==> src/rtl/rast_pkg.sv <==
// Shared types, constants and helpers for the rasterizer sample walker.
// Positions are signed fixed point with RADIX fraction bits.
package rast_pkg;

  localparam int SIGFIG = 24;
  localparam int RADIX  = 10;
  localparam int VERTS  = 3;
  localparam int AXIS   = 3;
  localparam int COLORS = 3;

  // Walker FSM: idle and waiting for a triangle, or stepping through a box
  typedef enum logic [0:0] {
    WAIT = 1'b0,
    TEST = 1'b1
  } walker_state_t;

  // One-hot subsample codes
  localparam logic [3:0] SS_1X = 4'b1000;
  localparam logic [3:0] SS_2X = 4'b0100;
  localparam logic [3:0] SS_4X = 4'b0010;
  localparam logic [3:0] SS_8X = 4'b0001;

  typedef logic [SIGFIG-1:0]        fix_t;
  typedef logic signed [SIGFIG:0]   wide_t;

  // Sample pitch for a subsample code; anything not one-hot walks at 1x
  function automatic fix_t decode_step(input logic [3:0] ss);
    fix_t step;
    case (ss)
      SS_1X:   step = fix_t'(1) << RADIX;
      SS_2X:   step = fix_t'(1) << (RADIX - 1);
      SS_4X:   step = fix_t'(1) << (RADIX - 2);
      SS_8X:   step = fix_t'(1) << (RADIX - 3);
      default: step = fix_t'(1) << RADIX;
    endcase
    return step;
  endfunction

  // Sign-extend a coordinate by one bit so sums and compares cannot wrap
  function automatic wide_t widen(input fix_t a);
    return wide_t'({a[SIGFIG-1], a});
  endfunction

endpackage

==> src/rtl/bbox_sample_walker.sv <==
// Bounding-box sample walker: accepts one triangle and its box per handshake
// and emits every sample location in the box, x fastest then y, one per cycle.
// The upstream bounding-box stage is halted for the duration of a walk, except
// on the last-sample cycle so a following triangle enters with no bubble.
module bbox_sample_walker
  import rast_pkg::*;
(
  input  logic                                  clk,
  input  logic                                  rst,
  input  logic [VERTS-1:0][AXIS-1:0][SIGFIG-1:0] tri_R13S,
  input  logic [COLORS-1:0][SIGFIG-1:0]         color_R13U,
  input  logic [1:0][1:0][SIGFIG-1:0]           box_R13S,
  input  logic                                  validTri_R13H,
  input  logic [3:0]                            subSample_RnnnnU,
  output logic                                  halt_RnnnnH,
  output logic [VERTS-1:0][AXIS-1:0][SIGFIG-1:0] tri_R14S,
  output logic [COLORS-1:0][SIGFIG-1:0]         color_R14U,
  output logic [1:0][SIGFIG-1:0]                sample_R14S,
  output logic                                  validSamp_R14H
);

  // Box indices: [0]=lower-left, [1]=upper-right; coordinate [0]=x, [1]=y
  localparam int LL = 0;
  localparam int UR = 1;
  localparam int X  = 0;
  localparam int Y  = 1;

  walker_state_t state_q, state_d;
  fix_t          step_q, step_d;
  logic [1:0][1:0][SIGFIG-1:0]           box_q, box_d;
  logic [1:0][SIGFIG-1:0]                sample_q, sample_d;
  logic                                  valid_q, valid_d;
  logic [VERTS-1:0][AXIS-1:0][SIGFIG-1:0] tri_q, tri_d;
  logic [COLORS-1:0][SIGFIG-1:0]         color_q, color_d;

  wide_t x_sum_s;
  wide_t y_sum_s;
  logic  x_fits_s;
  logic  y_fits_s;
  logic  last_R14H;
  logic  accept_s;
  logic  box_bad_s;

  // Next-sample adders and end-of-walk detection from the registered walk state
  always_comb begin
    x_sum_s   = widen(sample_q[X]) + widen(step_q);
    y_sum_s   = widen(sample_q[Y]) + widen(step_q);
    x_fits_s  = (x_sum_s <= widen(box_q[UR][X]));
    y_fits_s  = (y_sum_s <= widen(box_q[UR][Y]));
    last_R14H = !x_fits_s && !y_fits_s;
  end

  // Upstream hold; on the last sample the port opens for the next triangle
  always_comb begin
    halt_RnnnnH = (state_q == TEST) && !last_R14H;
  end

  // Handshake and incoming-box sanity check
  always_comb begin
    accept_s  = validTri_R13H && !halt_RnnnnH;
    box_bad_s = ($signed(box_R13S[LL][X]) > $signed(box_R13S[UR][X])) ||
                ($signed(box_R13S[LL][Y]) > $signed(box_R13S[UR][Y]));
  end

  // Walker FSM next-state and datapath updates
  always_comb begin
    state_d  = state_q;
    step_d   = step_q;
    box_d    = box_q;
    sample_d = sample_q;
    valid_d  = valid_q;
    tri_d    = tri_q;
    color_d  = color_q;

    if (accept_s) begin
      // Triangle is consumed even if its box is empty
      step_d  = decode_step(subSample_RnnnnU);
      box_d   = box_R13S;
      tri_d   = tri_R13S;
      color_d = color_R13U;
      if (box_bad_s) begin
        state_d = WAIT;
        valid_d = 1'b0;
      end else begin
        state_d  = TEST;
        valid_d  = 1'b1;
        sample_d = box_R13S[LL];
      end
    end else begin
      case (state_q)
        TEST: begin
          if (x_fits_s) begin
            sample_d[X] = x_sum_s[SIGFIG-1:0];
          end else if (y_fits_s) begin
            sample_d[X] = box_q[LL][X];
            sample_d[Y] = y_sum_s[SIGFIG-1:0];
          end else begin
            // Last sample already emitted and nothing new arrived
            state_d = WAIT;
            valid_d = 1'b0;
          end
        end
        WAIT: begin
          valid_d = 1'b0;
        end
        default: begin
          state_d = WAIT;
          valid_d = 1'b0;
        end
      endcase
    end
  end

  // State and datapath registers, cleared asynchronously
  always_ff @(posedge clk or negedge rst) begin
    if (!rst) begin
      state_q  <= WAIT;
      step_q   <= '0;
      box_q    <= '0;
      sample_q <= '0;
      valid_q  <= 1'b0;
      tri_q    <= '0;
      color_q  <= '0;
    end else begin
      state_q  <= state_d;
      step_q   <= step_d;
      box_q    <= box_d;
      sample_q <= sample_d;
      valid_q  <= valid_d;
      tri_q    <= tri_d;
      color_q  <= color_d;
    end
  end

  // Stage outputs come straight from the flops
  always_comb begin
    tri_R14S       = tri_q;
    color_R14U     = color_q;
    sample_R14S    = sample_q;
    validSamp_R14H = valid_q;
  end

endmodule

==> config.mk <==
export PLATFORM = asap7
export DESIGN_NAME = bbox_sample_walker
export DESIGN_NICKNAME = d
export VERILOG_FILES = /design/src/rtl/rast_pkg.sv /design/src/rtl/bbox_sample_walker.sv
export SDC_FILE = /design/constraint.sdc
export NUM_CORES = 1
export LEC_CHECK = 0
export BUFFER_PORTS_ARGS = -buffer_cell BUFx4_ASAP7_75t_R
export CORE_MARGIN = 1.5
export CORE_UTILIZATION = 49
export CORNER = TC
export CTS_CLUSTER_DIAMETER = 10
export CTS_CLUSTER_SIZE = 10
export DETAILED_ROUTE_END_ITERATION = 7
export PLACE_DENSITY = 0.87
export SLEW_MARGIN = 20
export SYNTH_ARGS = -nofsm -noshare
export SYNTH_HDL_FRONTEND = slang
export SYNTH_SLANG_ARGS = --single-unit
==> constraint.sdc <==
# times in ps, capacitances in fF
create_clock -name clk -period 660 [get_ports clk]
set_input_delay 33 -clock clk [delete_from_list [all_inputs] [get_ports clk]]
set_output_delay 33 -clock clk [all_outputs]
set_load 10 [all_outputs]
==> results.txt, run 1 <==
----------------------------------------------------
[CTS]
  TritonCTS clock tree ... done
  Num CTS Buffers ... 48
  Skew-Pair Late Insertion Delay ... 103 ps
  Clock root buffer ... BUFx8
  Clock Path Buffers ... 3
  CTS clock-pin slew for the worst setup and hold paths ... 12 ps
  Sink count of the clock tree ... 414
  H-tree level count ... 2

[Layout]
  Fill cell instance count of the final layout ... 2115
  Count of inserted antenna diode cells ... 0
  Post-route standard cell area excluding fillers ... 510.9 um^2
  Layout area overhead ... 54.29%
  Post-Layout Cell Count ... 4622
  Fraction of final layout cells sized beyond drive strength 1 ... 0.5342
  Post-layout net count ... 4773
  Final standard cell utilization of the core ... 0.7668

[Placement]
  # port buffers ... 728
  Placed Cells ... 3758
  Final weighted congestion of routability-driven global placement ... 0.6199
  Placed wire-length estimate ... 7935 um
  Post-detailed-placement cell area ... 431.8 um^2

[Yosys]
  Post-synthesis average cell area ... 0.1378 um^2
  Synthesized flop and latch total ... 414
  Seq/Total Area, Yosys ... 0.4740
  Top_reg_cell synth ... DFFASRHQNx1
  List of most frequent post-synthesis cells ... 459 x INVx1, 414 x DFFASRHQNx1, 398 x AO21x1
  Post-synthesis instance area ... 331.1 um^2
  Biggest area consumer among synthesized cells ... DFFASRHQNx1
  Share of synthesized flip-flops with an asynchronous set or reset ... 1.000
  Most repeated cell in the gate-level netlist after synthesis ... INVx1
  Gate count of the mapped netlist ... 2403
  Synth warnings ... 1
  Top area cells in the synthesized netlist ... DFFASRHQNx1 47%, AO21x1 11%, AND2x2 9.6%, INVx1 6.1%, XNOR2x2 3.0%
  Fraction of post-synthesis cell area in the top cell type by area ... 0.4740
  Synth cell types ... 46

[Global route]
  Maximum number of pins on one net before global-route repair ... 141
  Wire length of the first global-routing pass ... 18890 um
  Vias in the first global route ... 31130
  Global route overflow ... 0
  Overall routing resource usage ... 0.1816

[Die]
  Die Footprint ... 840.7 um^2
  Site Rows ... 95
  Width of the chip ... 28.99 um
  Die span in y ... 28.99 um
  Area of the core region ... 666.2 um^2
  Number of top-level design ports ... 729
  Starting utilization of the core area ... 0.4970

[STA]
  Fin. max-slew vios ... 0
  Worst Max-Slew Pin Slew ... 226.2 ps
  Max-slew headroom ... 0.2933
  Max Clk Rate ... 1.376 GHz
  Count of endpoints failing hold in the final timing report ... 0
  Setup repair after global routing missed its margin ... true
  Minimum clock period ... 726.9 ps
  Final Skew ... 13.76 ps
  Final period util ... 1.101
  Setup-failing EPs final ... 405
  Crit path setup slack, layout ... -66.88 ps
  Hold slack final ... 5.172 ps

[Setup path]
  Endpoint arrival time on the critical path ... 800 ps
  Critical Path Fanout Max ... 39
  Startpoint Class ... flip-flop
  Endpoint required time on the critical path ... 734 ps
  Startpoint-to-endpoint class of the critical path ... reg -> reg
  Crit end category ... flip-flop

[Job]
  Max Cap Viol ... 0

[Detailed routing]
  Vias per cell ... 7.495
  Number of optimization iterations in the first detailed-route pass ... 4
  Number of DRC markers in iteration 0 ... 909
  Post-detailed-routing wire length ... 13880 um
  Routed vias ... 34640
  Drt drc ... 0
  Antenna Nets Post-Route ... 0
  Routed wire length per instance ... 3.004 um

[Power]
  Internal power contribution ... 3.777 mW
  Power per cell area ... 14010 mW/mm^2
  Switch share ... 0.4723
  Final Total Pwr ... 7.159 mW
  Switching power ... 3.382 mW
  Worst IR drop on VDD ... 0.005022 V
  Proportion of power drawn by flip-flops and latches ... 0.214
  Share of total power in combinational logic ... 0.670
  LEAKAGE ... 408.6 nW
  Clock network fraction of design power ... 0.116

[Worst hold path]
  Class of the tightest hold or removal check ... in -> reg

[Outcome]
  Violated checks ... negative setup slack
  Result of the run ... finished, violations left

----------------------------------------------------
==> layer usage <==
metal	routed length (um)	track usage	part of all wire	vias up
M1	-	-	-	11240
M4	2688	0.09204	0.19	897
M3	6601	0.3718	0.48	4804
M5	1212	0.07540	0.087	32
M2	3362	0.3560	0.24	17670
M7	3	0	0.00022	-
M6	15	0	0.0011	2
==> worst max-delay path, stage by stage (launching register included) <==
cell	delay [ps]
DFFASRHQNx1	59
OR2x2	29
MAJx2	27
MAJx2	30
FAx1	31
INVx1	20
OR4x1	54
BUFx6f	28
OR3x1	32
AO21x1	28
OR4x1	42
OR4x1	41
NAND3x1	21
AOI211x1	27
BUFx3	26
BUFx3	19
NOR3x1	35
BUFx10	41
BUFx6f	21
BUFx12f	21
AND2x2	28
AO21x1	20
==> repair_timing <==
action | 4_1_cts | 5_1_grt
pin swaps | 13 | 7
gates cloned | 0 | 3
endpoints found under the hold margin | 552 | 13
setup buffers | 13 | 12
hold buffers | 766 | 13
endpoints found under the setup margin | 388 | 413
==> flip-flops by register name, summed over array words and instances, names as in the netlist <==
| register | count |
|---|---|
| box_q | 72 |
| sample_R14S | 48 |
| state_q | 1 |
| color_R14U | 72 |
| tri_R14S | 216 |
| validSamp_R14H | 1 |
| step_q | 4 |
==> path summary, 6_finish.rpt <==
kind                                        to           start  cells past startpoint  slack, ps
worst max-delay path            color_R14U[15]  sample_R14S[7]                     21        -67
max in group asynchronous         tri_R14S[28]             rst                      7        497
min in group asynchronous          tri_R14S[2]             rst                      5          8
worst max register to register  color_R14U[15]  sample_R14S[7]                     21        -67
worst min register to register        box_q[7]        box_q[7]                      1         56
worst min-delay path                 box_q[59]    box_R13S[59]                      4          5
==> power groups by stage <==
| stage | registers [mW] | logic, mW | clock network (mW) |
|---|---|---|---|
| finish | 1.53 | 4.80 | 0.829 |
| global route | 1.54 | 4.89 | 0.846 |
| CTS | 1.50 | 4.58 | 0.811 |
| detailed placement | 1.50 | 4.41 | 0 |
| global placement | 1.50 | 4.37 | 0 |
| floorplan | 1.46 | 3.46 | 0 |
==> layout by cell type (no fill, tap or decap), drive strengths merged, types with 6 or more instances in the layout <==
master        n
OA33          8
AO211         6
OA211        22
OA31          8
MAJ          22
AND4         12
OR3          32
XOR2         21
AOI22        10
NAND2        70
OA22         10
AND2        365
OR5          10
AO21        399
AO22         13
XNOR2        63
TIEHI       414
AO32         16
OA21         65
INV         460
AO221        24
OR4          27
BUF        1692
AOI21        21
OAI22        10
AOI211        8
NOR2         44
AND5          8
OAI21        28
OR2          32
AND3         25
DFFASRHQN   414
==> per-stage QoR <==
stage | setup TNS, ps | setup WS [ps]
after CTS | -1711 | -64.81
final | -17217 | -66.88
after floorplan | -7340 | -34.61
after global placement | -3918 | -24.56
after global routing | -24066 | -80.73
after detailed placement | -5619 | -29.94
==> cell families after synthesis <==
logic type,after synthesis,synth area share
compound gates,658,0.2089
simple gates,634,0.1728
buf+inv,587,0.09291
flops,414,0.4740
xor+xnor,84,0.04073
fa+ha+maj,25,0.01057
other cells,1,0.0001321
==> final cells by class <==
type / instances / area (um^2) / share of cell area
clock buffer: 51 / 15.25 / 0.02985
clock inverter: 4 / 1.283 / 0.002511
inverter: 459 / 20.09 / 0.03933
multi-input combinational: 1401 / 143.9 / 0.2818
sequential: 414 / 156.9 / 0.3072
tap: 238 / 6.940 / 0.01358
tie: 414 / 18.11 / 0.03545
timing repair buffer: 1641 / 148.3 / 0.2903
No activity file was read; power rests on OpenSTA's default activity.
==> run 2: changes to the inputs <==
--- a/config.mk
+++ b/config.mk
@@ -7,12 +7,12 @@
 export LEC_CHECK = 0
 export BUFFER_PORTS_ARGS = -buffer_cell BUFx4_ASAP7_75t_R
 export CORE_MARGIN = 1.5
-export CORE_UTILIZATION = 49
+export CORE_UTILIZATION = 40
 export CORNER = TC
 export CTS_CLUSTER_DIAMETER = 10
 export CTS_CLUSTER_SIZE = 10
 export DETAILED_ROUTE_END_ITERATION = 7
-export PLACE_DENSITY = 0.87
+export PLACE_DENSITY = 0.75
 export SLEW_MARGIN = 20
 export SYNTH_ARGS = -nofsm -noshare
 export SYNTH_HDL_FRONTEND = slang
==> run 2 against run 1 <==
The run still ends with negative setup slack unresolved. Final cell count grew 0.71%. Clock-buffer cell count down 1. Worst hold slack got worse by 0.83 ps. Via count down 8.5%. Register-to-register slack improved by 33 ps. Clock power decreased by 2.9%. Worst setup slack gained 33 ps. Highest routed layer unchanged.
==> results.txt, run 2 (synthesis gave the netlist of run 1 again) <==
----------------------------------------------------
[Placement]
  Final weighted congestion of routability-driven global placement ... 0.6073
  Placed wire-length estimate ... 8201 um
  # port buffers ... 728

[Global route]
  Global route overflow ... 0
  Wire length of the first global-routing pass ... 17030 um
  Overall routing resource usage ... 0.1346
  Vias in the first global route ... 29580
  Maximum number of pins on one net before global-route repair ... 135

[CTS]
  Clock root buffer ... BUFx8
  H-tree level count ... 2
  Skew-Pair Late Insertion Delay ... 102 ps
  Sink count of the clock tree ... 414
  CTS clock-pin slew for the worst setup and hold paths ... 12 ps
  TritonCTS clock tree ... done
  Clock Path Buffers ... 3
  Num CTS Buffers ... 48

[Layout]
  Max FFs per register ... 216
  Area occupied by multi-input gates ... 143.7 um^2
  Fraction of final layout cells sized beyond drive strength 1 ... 0.5336
  Most frequent cells in the layout ... 794 x BUFx2, 726 x BUFx4, 458 x INVx1
  Sequential cell area in the final layout ... 156.9 um^2
  Leading cell type in the layout, fill and taps excluded ... BUFx2
  Count of inserted antenna diode cells ... 0
  Fill cell instance count of the final layout ... 3461
  Post-layout net count ... 4778
  Layout area overhead ... 54.05%

[Setup path]
  Crit end category ... flip-flop
  Critical Path Fanout Max ... 40
  Cell at the slowest stage of the critical path ... DFFASRHQNx1
  Endpoint arrival time on the critical path ... 771 ps
  Cell seen most often among critical-path stages ... OR4x1
  Startpoint Class ... flip-flop
  Largest stage delay on the critical path ... 60 ps
  Startpoint-to-endpoint class of the critical path ... reg -> reg
  Crit-path leading delay family ... simple AND/OR/NAND/NOR gates
  Endpoint required time on the critical path ... 736 ps
  Critical path cell sequence ... OR2x2, MAJx2, MAJx2, FAx1, INVx1, OR4x1, BUFx3, OA31x2, AO211x2, OR4x1, OR4x1, NAND3x1, AOI211x1, BUFx3, NOR3x1, BUFx6f, BUFx12f, AND2x2, AO21x1
  Sum of buffers and inverters on the critical path ... 5

[Worst hold path]
  Class of the tightest hold or removal check ... in -> reg

[STA]
  Minimum clock period ... 694.1 ps
  Final Skew ... 11.92 ps
  Fin. max-slew vios ... 0
  Max Clk Rate ... 1.441 GHz
  Max-slew headroom ... 0.3209
  Crit path setup slack, layout ... -34.08 ps
  Final period util ... 1.052
  Worst Max-Slew Pin Slew ... 217.3 ps
  Setup-failing EPs final ... 379
  Setup repair after global routing missed its margin ... true
  Count of endpoints failing hold in the final timing report ... 0
  Post-Route Setup TNS ... -7424 ps

[Detailed routing]
  Post-detailed-routing wire length ... 11670 um
  Routed vias ... 31720
  Number of DRC markers in iteration 0 ... 718
  Vias per cell ... 6.813
  Routed wire length per instance ... 2.506 um
  Antenna Nets Post-Route ... 0
  Number of optimization iterations in the first detailed-route pass ... 5
  Drt drc ... 0

[Power]
  Final Total Pwr ... 6.927 mW
  Proportion of power drawn by flip-flops and latches ... 0.217
  Share of total power in combinational logic ... 0.667
  Clock network fraction of design power ... 0.116
  Switching power ... 3.212 mW
  Switch share ... 0.4637
  LEAKAGE ... 404.5 nW
  Internal power contribution ... 3.715 mW
  Power per cell area ... 13580 mW/mm^2
  Worst IR drop on VDD ... 0.005580 V

[Outcome]
  Result of the run ... finished, violations left
  Violated checks ... negative setup slack

[Die]
  Die span in y ... 31.77 um
  Site Rows ... 106
  Area of the core region ... 822.2 um^2
  Number of top-level design ports ... 729
  Width of the chip ... 31.77 um
  Starting utilization of the core area ... 0.4027
  Die Footprint ... 0.001009 mm^2

[Job]
  Max Cap Viol ... 0

----------------------------------------------------
[run 2: routing by layer]
| layer | track usage | part of all wire | vias to the layer above | routed length [um] |
|---|---|---|---|---|
| M7 | 0.0004422 | 0.00034 | - | 4 |
| M6 | 0 | 0 | 2 | 0 |
| M5 | 0.04330 | 0.064 | 6 | 749 |
| M4 | 0.06655 | 0.17 | 589 | 1952 |
| M3 | 0.2700 | 0.47 | 3038 | 5483 |
| M2 | 0.2814 | 0.30 | 16830 | 3474 |
| M1 | - | - | 11250 | - |
[run 2: path summary, 6_finish.rpt]
path,cells past startpoint,startpoint,end,slack (ps)
worst max-delay path,19,step_q[7],tri_R14S[175],-34
worst min register to register,1,box_q[7],box_q[7],56
max in group asynchronous,8,rst,tri_R14S[59],488
min in group asynchronous,6,rst,tri_R14S[137],21
worst min-delay path,4,box_R13S[81],box_q[81],4
worst max register to register,19,step_q[7],tri_R14S[175],-34
[run 2: worst reg2reg max path, stage delays in order (launching register included)]
cell	delay, ps
DFFASRHQNx1	60
OR2x2	29
MAJx2	27
MAJx2	30
FAx1	35
INVx1	21
OR4x1	54
BUFx3	31
OA31x2	27
AO211x2	24
OR4x1	39
OR4x1	42
NAND3x1	21
AOI211x1	30
BUFx3	31
NOR3x1	32
BUFx6f	38
BUFx12f	41
AND2x2	44
AO21x1	17
[run 2: final cells by class]
class | instances | share of cell area
Clock buffer | 50 | 0.02930
Timing Repair Buffer | 1646 | 0.2885
Clock inverter | 5 | 0.002658
Inverter | 459 | 0.03939
Multi-Input combinational cell | 1401 | 0.2818
Tap cell | 266 | 0.01521
Sequential cell | 414 | 0.3077
Tie cell | 414 | 0.03550
[run 2: metrics by stage]
step	setup slack (ps)	cells	cell area (um^2)	hold slack, ps	util
3_3_place_gp	-14.27	3790	432.3	49.07	0.5258
3_5_place_dp	-18.93	3790	432.3	48.71	0.5258
2_1_floorplan	-34.61	2816	350.3	11.84	-
5_1_grt	-50.62	4655	510.1	0.1813	0.6204
6_report	-34.08	4655	510.1	4.340	0.6204
4_1_cts	-37.15	4624	506.9	-29.88	0.6165
[run 2: repair_timing]
action | in CTS | in global routing
gates cloned | 1 | 0
hold buffers | 771 | 23
hold endpoints to repair | 546 | 30
endpoints found under the setup margin | 384 | 414
pin swaps | 12 | 10
setup buffers | 7 | 6
[run 2: power groups by stage]
stage               clock (mW)  sequential (mW)  combinational, mW
detailed placement           0             1.50               4.41
CTS                      0.808             1.49               4.56
finish                   0.805             1.50               4.62
global route             0.836             1.52               4.76
floorplan                    0             1.46               3.46
global placement             0             1.50               4.39
==> run 3: changes to the inputs <==
--- a/config.mk
+++ b/config.mk
@@ -7,12 +7,12 @@
 export LEC_CHECK = 0
 export BUFFER_PORTS_ARGS = -buffer_cell BUFx4_ASAP7_75t_R
 export CORE_MARGIN = 1.5
-export CORE_UTILIZATION = 40
+export CORE_UTILIZATION = 54
 export CORNER = TC
 export CTS_CLUSTER_DIAMETER = 10
 export CTS_CLUSTER_SIZE = 10
 export DETAILED_ROUTE_END_ITERATION = 7
-export PLACE_DENSITY = 0.75
+export PLACE_DENSITY = 0.91
 export SLEW_MARGIN = 20
 export SYNTH_ARGS = -nofsm -noshare
 export SYNTH_HDL_FRONTEND = slang
==> constraint.sdc (replaced) <==
# times in ps, capacitances in fF
create_clock -name clk -period 720 [get_ports clk]
set_input_delay 36 -clock clk [delete_from_list [all_inputs] [get_ports clk]]
set_output_delay 36 -clock clk [all_outputs]
set_load 10 [all_outputs]
==> run 3 against run 2 <==
The flow still finishes with violations (negative setup slack). Sequential power fell by 5%. Worst setup slack improved by 29 ps. Clock-buffer cell count fell by 2. Sequential cell count did not move. Clock power fell by 8.9%. Critical path depth did not move. Total power fell by 6.8%. Critical endpoint is now tri_R14S[59]. Largest cell class unchanged. Largest power group unchanged.
==> results.txt, run 3 (synthesis gave the netlist of run 1 again) <==
----------------------------------------------------
[Outcome]
  Result of the run ... finished, violations left
  Violated checks ... negative setup slack

[Layout]
  Count of inserted antenna diode cells ... 0
  Fraction of final layout cells sized beyond drive strength 1 ... 0.5215
  Fill cell instance count of the final layout ... 1757
  Sequential cell area in the final layout ... 156.9 um^2
  Area occupied by multi-input gates ... 145.5 um^2
  Leading cell type in the layout, fill and taps excluded ... BUFx4
  Max FFs per register ... 216
  Layout area overhead ... 50.88%
  Most frequent cells in the layout ... 727 x BUFx4, 725 x BUFx2, 458 x INVx1
  Post-layout net count ... 4662

[Detailed routing]
  Drt drc ... 0
  Post-detailed-routing wire length ... 13880 um
  Wire length on M4 ... 2884 um
  Number of DRC markers in iteration 0 ... 1179
  M3 wire length ... 6694 um
  Top routing layer used ... M7
  Antenna Nets Post-Route ... 0
  Vias per cell ... 7.779
  Routed vias ... 34630
  Routed wire length per instance ... 3.118 um
  Number of optimization iterations in the first detailed-route pass ... 6
  Routed length on M2 ... 3280 um

[Worst hold path]
  Critical hold path startpoint ... tri_R13S[129]
  Endpoint, Worst Hold ... tri_R14S[129]
  Worst hold path cell count ... 4
  Class of the tightest hold or removal check ... in -> reg

[CTS]
  TritonCTS clock tree ... done
  Clock root buffer ... BUFx8
  CTS clock-pin slew for the worst setup and hold paths ... 12 ps
  Sink count of the clock tree ... 414
  Num CTS Buffers ... 47
  H-tree level count ... 2
  Skew-Pair Late Insertion Delay ... 101 ps
  Clock Path Buffers ... 3

[Die]
  Die Footprint ... 770.7 um^2
  Number of top-level design ports ... 729
  Width of the chip ... 27.76 um
  Site Rows ... 91
  Starting utilization of the core area ... 0.5449
  Die span in y ... 27.76 um
  Area of the core region ... 607.7 um^2

[STA]
  Fin. max-slew vios ... 0
  Hold slack final ... 2.343 ps
  Minimum clock period ... 725.2 ps
  Setup-failing EPs final ... 11
  Final Skew ... 11.89 ps
  Max Clk Rate ... 1.379 GHz
  Setup repair after global routing missed its margin ... true
  Count of endpoints failing hold in the final timing report ... 0
  Final period util ... 1.007
  Crit path setup slack, layout ... -5.243 ps
  Worst Max-Slew Pin Slew ... 219.1 ps
  Max-slew headroom ... 0.3153

[Setup path]
  Critical Path Fanout Max ... 66
  Startpoint Class ... flip-flop
  Startpoint-to-endpoint class of the critical path ... reg -> reg
  Critical register-to-register path startpoint ... sample_R14S[7]
  Crit end category ... flip-flop
  Endpoint arrival time on the critical path ... 812 ps
  Endpoint required time on the critical path ... 807 ps
  Register-to-register setup slack ... -5 ps
  Worst reg-to-reg path cell count ... 19
  Endpoint of the most critical register-to-register path ... tri_R14S[59]

[Global route]
  Maximum number of pins on one net before global-route repair ... 166
  Global route overflow ... 0
  Wire length of the first global-routing pass ... 18760 um
  Overall routing resource usage ... 0.1964
  Vias in the first global route ... 30380

[Placement]
  # port buffers ... 728
  Placement-stage worst setup slack ... -7.684 ps
  Final weighted congestion of routability-driven global placement ... 0.6187
  Placed wire-length estimate ... 7316 um

[Power]
  Power per cell area ... 12920 mW/mm^2
  Worst IR drop on VDD ... 0.005943 V
  Final Total Pwr ... 6.455 mW
  LEAKAGE ... 397.3 nW

[Job]
  Max Cap Viol ... 0

----------------------------------------------------
[run 3: cell types whose count changed in the layout (fill, tap and decap cells not counted), moves of 2 or more]
| cell | previous run | this run |
|---|---|---|
| NAND2x2 | 2 | 0 |
| OR3x1 | 32 | 30 |
| AND2x4 | 0 | 27 |
| BUFx2 | 794 | 725 |
| AND2x2 | 365 | 338 |
| BUFx12f | 3 | 8 |
| BUFx3 | 78 | 39 |
| BUFx6f | 37 | 20 |
| OR3x2 | 0 | 2 |
| NAND2x1 | 68 | 70 |
[run 3: worst max-delay path: stages (launching register included)]
cell and delay [ps]:
DFFASRHQNx1 60, OR2x2 30, MAJx2 29, MAJx2 31, FAx1 28, INVx1 22, OR4x2 55, BUFx6f 24
OR3x1 39, XNOR2x2 37, XNOR2x2 37, OR5x1 47, AND3x4 29, AOI211x1 21, BUFx3 32, NOR3x2 18
BUFx6f 29, BUFx12f 23, AND2x4 49, AO21x1 26
[run 3: worst max path at each step]
stage | endpoint | slack (ps) | cells past startpoint | from
after floorplan | step_q[8] | 20 | 20 | step_q[7]
after global routing | halt_RnnnnH | -13 | 17 | sample_R14S[7]
after detailed placement | color_R14U[27] | -8 | 17 | sample_R14S[7]
after global placement | tri_R14S[72] | 4 | 17 | step_q[7]
final | tri_R14S[59] | -5 | 19 | sample_R14S[7]
after CTS | halt_RnnnnH | 0.02 | 17 | sample_R14S[7]
[run 3: through the flow]
step	std cells	TNS, ps	cell area, um^2	util
floorplan	2816	0	349.2	-
CTS	4420	0	492.3	0.8101
finish	4452	-18.21	499.6	0.8221
global placement	3643	0	423.4	0.6968
detailed placement	3643	-207.3	423.4	0.6968
global route	4452	-33.80	499.6	0.8221
[run 3: repair_timing]
item	4_1_cts	5_1_grt
endpoints found under the hold margin	573	8
setup buffers	7	19
gates cloned	1	6
pin swaps	3	20
setup endpoints to repair	174	307
hold buffers	718	6
[run 3: area by class of cell]
class | count | area share
sequential | 414 | 0.3141
clock inverter | 3 | 0.001255
tap | 182 | 0.01062
clock buffer | 48 | 0.02936
multi-input combinational | 1401 | 0.2912
timing repair buffer | 1531 | 0.2770
inverter | 459 | 0.04022
tie | 414 | 0.03625
[run 3: per-layer routing]
layer | global-route usage | vias up
M7 | 0 | -
M6 | 0.001120 | 6
M5 | 0.07068 | 24
M4 | 0.09970 | 838
M3 | 0.4082 | 5152
M2 | 0.3876 | 17600
M1 | - | 11020
[run 3: power by group]
group / internal, mW / leakage, nW / switching [mW]
logic: 1.75 / 303 / 2.55
registers: 1.18 / 70.8 / 0.240
clock network: 0.434 / 23.8 / 0.300
total: 3.36 / 397 / 3.09
